`src/rtl/sseg_display_ctrl_if.sv`:
```
// Shared write port of the display buffer: two independent requesters (A, B),
// each with a valid/ready handshake carrying a digit index and a 6-bit digit word.
interface sseg_display_ctrl_if;
  logic       a_valid;
  logic [2:0] a_addr;
  logic [5:0] a_data;
  logic       a_ready;
  logic       b_valid;
  logic [2:0] b_addr;
  logic [5:0] b_data;
  logic       b_ready;

  modport master (
    output a_valid, a_addr, a_data, b_valid, b_addr, b_data,
    input  a_ready, b_ready
  );

  modport slave (
    input  a_valid, a_addr, a_data, b_valid, b_addr, b_data,
    output a_ready, b_ready
  );
endinterface

```
`src/rtl/sseg_display_ctrl.sv`:
```
// Eight-digit display buffer with round-robin A/B writes, sweep-clear, blinking and leading-zero blanking.
// Accepted writes show on I0..I7 one cycle later; ready is withheld during clear and reset.
module sseg_display_ctrl #(
  parameter int BLINK_TICKS = 50_000_000,
  parameter bit LZ_BLANK    = 1'b1
) (
  input  logic                      clk,
  input  logic                      reset_n,
  sseg_display_ctrl_if.slave        wr,
  input  logic                      clear,
  input  logic [7:0]                blink_mask,
  output logic                      busy,
  output logic [5:0]                I0,
  output logic [5:0]                I1,
  output logic [5:0]                I2,
  output logic [5:0]                I3,
  output logic [5:0]                I4,
  output logic [5:0]                I5,
  output logic [5:0]                I6,
  output logic [5:0]                I7
);

  localparam int CW = (BLINK_TICKS > 1) ? $clog2(BLINK_TICKS) : 1;

  typedef enum logic [0:0] {
    ST_IDLE  = 1'b0,
    ST_CLEAR = 1'b1
  } state_t;

  state_t        state_q, state_d;
  logic [2:0]    idx_q, idx_d;
  logic [5:0]    dbuf_q [8];
  logic [5:0]    dbuf_d [8];
  logic          last_a_q, last_a_d;   // 1 = A was granted most recently
  logic [CW-1:0] cnt_q, cnt_d;
  logic          phase_q, phase_d;
  logic          a_rdy, b_rdy;
  logic          cnt_wrap;
  logic [5:0]    w [8];
  logic          lz_run;

  always_ff @(posedge clk) begin
    if (!reset_n) begin
      state_q  <= ST_IDLE;
      idx_q    <= 3'd0;
      last_a_q <= 1'b0;
      cnt_q    <= '0;
      phase_q  <= 1'b0;
      for (int i = 0; i < 8; i++) dbuf_q[i] <= 6'd0;
    end else begin
      state_q  <= state_d;
      idx_q    <= idx_d;
      last_a_q <= last_a_d;
      cnt_q    <= cnt_d;
      phase_q  <= phase_d;
      for (int i = 0; i < 8; i++) dbuf_q[i] <= dbuf_d[i];
    end
  end

  always_comb begin
    state_d  = state_q;
    idx_d    = idx_q;
    last_a_d = last_a_q;
    a_rdy    = 1'b0;
    b_rdy    = 1'b0;
    for (int i = 0; i < 8; i++) dbuf_d[i] = dbuf_q[i];

    case (state_q)
      ST_IDLE: begin
        if (clear) begin
          state_d = ST_CLEAR;
          idx_d   = 3'd0;
        end else begin
          // On a tie the requester not served last time wins.
          if (wr.a_valid && (!wr.b_valid || !last_a_q)) begin
            a_rdy = 1'b1;
          end else if (wr.b_valid) begin
            b_rdy = 1'b1;
          end
          if (a_rdy) begin
            dbuf_d[wr.a_addr] = wr.a_data;
            last_a_d          = 1'b1;
          end
          if (b_rdy) begin
            dbuf_d[wr.b_addr] = wr.b_data;
            last_a_d          = 1'b0;
          end
        end
      end
      ST_CLEAR: begin
        dbuf_d[idx_q] = 6'd0;
        idx_d         = idx_q + 3'd1;
        if (idx_q == 3'd7) state_d = ST_IDLE;
      end
      default: state_d = ST_IDLE;
    endcase
  end

  assign wr.a_ready = a_rdy && reset_n;
  assign wr.b_ready = b_rdy && reset_n;
  assign busy       = (state_q == ST_CLEAR);

  assign cnt_wrap = (cnt_q == CW'(BLINK_TICKS - 1));
  assign cnt_d    = cnt_wrap ? '0 : cnt_q + CW'(1);
  assign phase_d  = phase_q ^ cnt_wrap;

  always_comb begin
    lz_run = LZ_BLANK;
    for (int i = 0; i < 8; i++) begin
      w[i] = dbuf_q[i];
      if (phase_q && blink_mask[i]) w[i][5] = 1'b0;
    end
    // Leading zeros judged on the stored word (hex and DP), independent of enable.
    for (int i = 7; i >= 1; i--) begin
      if (lz_run && (dbuf_q[i][4:0] == 5'd0)) begin
        w[i][5] = 1'b0;
      end else begin
        lz_run = 1'b0;
      end
    end
  end

  assign I0 = w[0];
  assign I1 = w[1];
  assign I2 = w[2];
  assign I3 = w[3];
  assign I4 = w[4];
  assign I5 = w[5];
  assign I6 = w[6];
  assign I7 = w[7];

endmodule

```
`src/flat_wrapper.sv`:
```
// flat-port wrapper written by rule: the top's interface ports become plain ports
module sseg_display_ctrl_flat 
#(
  parameter int BLINK_TICKS = 50_000_000,
  parameter bit LZ_BLANK    = 1'b1
)
  (clk, reset_n, clear, blink_mask, busy, I0, I1, I2, I3, I4, I5, I6, I7, wr_a_valid, wr_a_addr, wr_a_data, wr_b_valid, wr_b_addr, wr_b_data, wr_a_ready, wr_b_ready);
  sseg_display_ctrl_if wr_i ();
  input  logic clk;
  input  logic reset_n;
  input  logic clear;
  input  logic [7:0] blink_mask;
  output logic busy;
  output logic [5:0] I0;
  output logic [5:0] I1;
  output logic [5:0] I2;
  output logic [5:0] I3;
  output logic [5:0] I4;
  output logic [5:0] I5;
  output logic [5:0] I6;
  output logic [5:0] I7;
  input wire logic [$bits(wr_i.a_valid)-1:0] wr_a_valid;
  input wire logic [$bits(wr_i.a_addr)-1:0] wr_a_addr;
  input wire logic [$bits(wr_i.a_data)-1:0] wr_a_data;
  input wire logic [$bits(wr_i.b_valid)-1:0] wr_b_valid;
  input wire logic [$bits(wr_i.b_addr)-1:0] wr_b_addr;
  input wire logic [$bits(wr_i.b_data)-1:0] wr_b_data;
  output wire logic [$bits(wr_i.a_ready)-1:0] wr_a_ready;
  output wire logic [$bits(wr_i.b_ready)-1:0] wr_b_ready;
  assign wr_i.a_valid = wr_a_valid;
  assign wr_i.a_addr = wr_a_addr;
  assign wr_i.a_data = wr_a_data;
  assign wr_i.b_valid = wr_b_valid;
  assign wr_i.b_addr = wr_b_addr;
  assign wr_i.b_data = wr_b_data;
  assign wr_a_ready = wr_i.a_ready;
  assign wr_b_ready = wr_i.b_ready;
  sseg_display_ctrl #(.BLINK_TICKS(BLINK_TICKS), .LZ_BLANK(LZ_BLANK)) u_core (.clk(clk), .reset_n(reset_n), .wr(wr_i), .clear(clear), .blink_mask(blink_mask), .busy(busy), .I0(I0), .I1(I1), .I2(I2), .I3(I3), .I4(I4), .I5(I5), .I6(I6), .I7(I7));
endmodule
```
`config.mk`:
```
export PLATFORM = ihp-sg13g2
export DESIGN_NAME = sseg_display_ctrl_flat
export DESIGN_NICKNAME = d
export VERILOG_FILES = /design/src/rtl/sseg_display_ctrl_if.sv /design/src/rtl/sseg_display_ctrl.sv /design/src/flat_wrapper.sv
export SDC_FILE = /design/constraint.sdc
export NUM_CORES = 1
export LEC_CHECK = 0
export ABC_AREA = 1
export BUFFER_PORTS_ARGS = -buffer_cell sg13g2_buf_2
export CAP_MARGIN = 0
export CORE_ASPECT_RATIO = 1.5
export CORE_MARGIN = 24
export CORE_UTILIZATION = 55
export DETAILED_ROUTE_END_ITERATION = 8
export PLACE_DENSITY = 0.79
export SYNTH_ARGS = -nofsm -noshare
export SYNTH_HDL_FRONTEND = slang
export SYNTH_SLANG_ARGS = --single-unit
export TNS_END_PERCENT = 100
```
`constraint.sdc`:
```
create_clock -name clk -period 2.8 [get_ports clk]
set_clock_uncertainty 0.15 [all_clocks]
set_input_delay 0.14 -clock clk [delete_from_list [all_inputs] [get_ports clk]]
set_output_delay 0.14 -clock clk [all_outputs]
set_load 0.01 [all_outputs]
```
# Word level (Yosys, flattened, before mapping)
# Memories as Yosys holds them, arrays and structs flattened.
# Cells that the tools add are included.
# W data, S select, Z words.
# totals
regBits,32
ramBits,48
n_memories,1
in_bits,31
out_inout_bits,51
# memory_table
memory,depth,width,read_ports,rd_ports_with_merged_regs,write_ports,line,rtl
u_core.dbuf_q,8,6,8,0,8,sseg_display_ctrl.sv:32,logic [5:0] dbuf_q [8];
# op_classes
addsub,2
n_reduce_logical,33
muxes,63
n_eq_ne,3
magnitude_cmp,6
n_bitwise,17
# ops
cell,n
$mux W48,5
$bwmux W48,2
$pmux W48 S2,1
$mux W6,11
$demux W6 S3,3
$and A48 B48 Y48,1
$not A48 Y48,1
$mux W1,38
$logic_not A5 Y1,7
$add A26 B1 Y26 const B,1
$eq A26 B26 Y1 const B,1
$logic_and A1 B1 Y1,20
$ge A4 B4 Y1 const B,3
$lt A4 B1 Y1 const B,3
$not A3 Y4,3
$or A1 B1 Y1,8
$pmux W3 S2,1
$add A3 B1 Y3 const B,1
$eq A3 B3 Y1 const B,1
$mux W3,1
$not A1 Y1,3
$reduce_and A3 Y1,1
$logic_not A1 Y1,2
$ne A2 B2 Y1 const B,1
other kinds (5),5

# Longest topological paths before layout
# logic_depth
word_depth,14
ltp_mapped,11
mapped_depth_nobuf,11

# Worst setup path before layout
# OpenSTA, ideal clock, no wires.
# synth_path
path_kind,register to register
start,register u_core.cnt_q[0]
end,register u_core.cnt_q[25]
arrival_time_ns,1.276
t_required_ns,2.531
stages_incl_launch_ff,10
synth_period_minus_slack_ns,1.545
setup_ns,0.119
path_slack_ns,1.255
n_path_buf,0
path_cell_list,dfrbpq_1 > nand2_2 > nor3_2 > nand4_1 > nor3_2 > nand4_1 > nor3_2 > nand2_2 > nand2_2 > nor2b_2
# synth_via
elab_chain_len,2
# synth_rtl
item,line,rtl
start: declaration,sseg_display_ctrl.sv:35,"logic [CW-1:0] cnt_q, cnt_d;"
start signal: assignment,sseg_display_ctrl.sv:54,cnt_q <= cnt_d;
"parallel branches: the longest is 2 deep, another holds $add A26 B1 Y26",--,
# Several ways; the timed one is not identified.
# A chain may end at the register's enable or synchronous reset.

==> summary.md <==
| Metric | Value |
|---|---|
| Clk sinks | `80` |
| TritonCTS clock tree | `built` |
| Well Taps | `0` |
| FMAX | `479 MHz` |
| Min-delay worst type | `input pin to register` |
| Max_slew headroom | `0.889` |
| Final wirelength | `20.2 mm` |
| Final HPWL DP | `16.0 mm` |
| Tcrit/Tclk final | `0.746` |
| DRT Metal2 WL | `10.8 mm` |
| Post-synthesis sequential area ratio | `0.433` |
| End of the worst hold path | `u_core.idx_q[1]` |
| Hold path depth | `4` |
| Fin. Hold Viols | `0` |
| Die height | `205 µm` |
| Metal4 WL | `1.59 mm` |
| Final net count | `910` |
| GRT Overall Usage | `0.0897` |
| HP Start | `clear` |
| Area of the multi-input gates | `4180 µm²` |
| Reg area | `3920 µm²` |
| Unrepaired setup endpoints after global routing | `no` |
| Most frequent cells in the layout | `130 x a21oi_1, 112 x nor2_1, 108 x nand2_1` |
| # rows | `40` |
| Num ports | `82` |
| Via density | `5.75` |
| Crit-path most repeated cell | `nor2b_1` |
| Total negative slack | `0 ns` |
| Placed inst area | `10100 µm²` |
| Pwr dens | `277 nW/µm²` |
| Critical Path RT | `2.51 ns` |
| Core box area | `15800 µm²` |
| Layout fillers | `815` |
| Max_cap viols | `0` |
| Synth Register Bits | `80` |
| Final setup violation count | `0` |
| Metal3 WL post-DR | `7.73 mm` |
| TritonCTS buffer count | `17` |
| R2r worst-path depth | `9` |
| DRC | `0` |
| Largest fanout on the critical path | `3` |
| Reg2Reg Setup Slack | `0.96 ns` |
| Full die area | `31400 µm²` |
| GPL Wtd Cong | `0.544` |
| Count of input and output buffers | `81` |
| Slew Viols, Final | `0` |
| Die outline width | `153 µm` |
| Final Util | `0.693` |
| Peak supply drop | `3.16 mV` |
| Netlist Area Pre-Place | `9060 µm²` |
| Design area | `11000 µm²` |
| Ranking of synthesized cells by area | `dfrbpq_1 43%, a21oi_1 13%, nor2_1 9.0%` |
| Gate Count Post-Synth | `730` |
| Reg2reg start | `u_core.cnt_q[0]` |
| DR vias | `5042` |
| Total power | `3.04 mW` |
| Critical Path Max Stage Delay | `0.23 ns` |
| Violated checks | `max-fanout violations` |
| Critical Path Start | `u_core.dbuf_q[1][20]` |
| Number of global-route vias before repair | `4828` |
| First-pass GRT wire length | `31.8 mm` |
| Final WS setup | `0.710 ns` |
| Clock root cell | `buf_8` |
| # H-tree levels | `4` |
| Grt ovf | `0` |
| Syn Area/Cell | `12.4 µm²` |
| Yosys cell types | `22` |
| Worst-path clk slew | `0.03 ns` |
| DRT antenna net count | `0` |
| Synth warn | `1` |
| Slowest stage cell, crit path | `nor4_1` |
| Worst r2r dst | `u_core.cnt_q[25]` |
| Uppermost routed layer | `Metal5` |
| Status | `finished, violations left` |
| Post-layout minimum cycle time | `2.09 ns` |
| N_diodes | `0` |
| Startpoint types | `register` |
| Initial Util | `0.573` |
| Pre-antenna DRT Iters | `5` |
| CTS Buffer Depth | `2` |
| Setup CP Type | `register to output pin` |
| Initial antenna violation count | `0` |
| CP Data Arrival Time | `1.80 ns` |
| Commonest non-fill, non-tap cell in the layout | `a21oi_1` |
| Setup bufs post-CTS | `0` |
| Worst Tran Pin Value | `0.278 ns` |
| Share of cells above drive strength 1 | `0.125` |
| Max-fanout violation count | `1` |
| Share of the synthesized area in the top cell type | `0.433` |
| Worst slack, placed | `1.02 ns` |
| P_leak | `357 nW` |
| Dominant cell type by area after synthesis | `dfrbpq_1` |
| Largest net degree at the start of global routing | `17` |
| Worst skew pair latency | `0.30 ns` |
| Number of DRC markers in iteration 0 | `328` |
| Routed wire length per instance | `23.0 µm` |
| Layout area overhead | `21.1%` |
| Worst-path cell chain | `nor3_1 > nand3_1 > nor4_1 > nand2_1 > nor2b_1 > and2_1 > nor2b_1 > nand2b_1 > a21oi_1 > buf_2` |
| Critical path endpoint category | `output pin` |
[Yosys cell counts, drive strengths merged]
cell type and number:
a21o 3, a21oi 130, and2 2, and3 1
buf 68, dfrbpq 80, inv 84, nand2 113
nand2b 8, nand3 9, nand4 4, nor2 114
nor2b 15, nor3 29, nor4 3, o21ai 66
tiehi 1
[cell families after synthesis]
logic type,Yosys count,share of synthesized area
and+or+nand+nor,298,0.261
AOI/OAI and AO/OA,199,0.200
buffers and inverters,152,0.105
DFF,80,0.433
other,1,0.000801
[report_power, final]
| group | internal (mW) | switching, mW | total (mW) |
|---|---|---|---|
| Clock | 0.854 | 0.361 | 1.22 |
| Combinational | 0.0793 | 0.153 | 0.232 |
| Sequential | 1.58 | 0.0133 | 1.59 |
| Total | 2.51 | 0.527 | 3.04 |
[state kept, by name, summed over array words and instances, names as in the netlist]
name	flops
u_core.phase_q	1
u_core.dbuf_q	48
u_core.busy	1
u_core.last_a_q	1
u_core.cnt_q	26
u_core.idx_q	3
[what timing repair did]
action,CTS,global route
gates resized for setup,0,0
endpoints found under the hold margin,17,0
hold buffers,8,0
[worst max-delay path: cells and delay by family (launching register included)]
family                 cells  cell delay, ns
and+or+nand+nor            8            1.19
DFF                        1            0.19
buffers and inverters      1            0.10
AOI/OAI and AO/OA          1            0.03
[worst max-delay path by stage]
| stage | endpoint | depth (start not counted) |
|---|---|---|
| after global routing | I2[5] | 10 |
| after CTS | I2[5] | 10 |
| after floorplan | u_core.cnt_q[25] | 9 |
| after detailed placement | I2[5] | 10 |
| final | I2[5] | 10 |
| after global placement | I2[5] | 10 |
[per-layer routing]
metal   vias up  GRT usage
Metal4        4    0.00492
Metal3      211      0.122
Metal1     2603          -
Metal5        -          0
Metal2     2224      0.248
[area by class of cell]
class,count,area share
timing repair buffer,119,0.0987
clock buffer,17,0.0683
sequential,80,0.357
inverter,84,0.0417
tie,80,0.0529
multi-input combinational,497,0.381
[stage by stage]
stage | cells | hold WS [ns]
finish | 877 | 0.0134
global route | 877 | 0.0267
CTS | 877 | 0.00106
detailed placement | 852 | 0.126
global placement | 852 | 0.118
floorplan | 809 | 0.0771
Note: power is estimated with default switching activity, not from simulation.
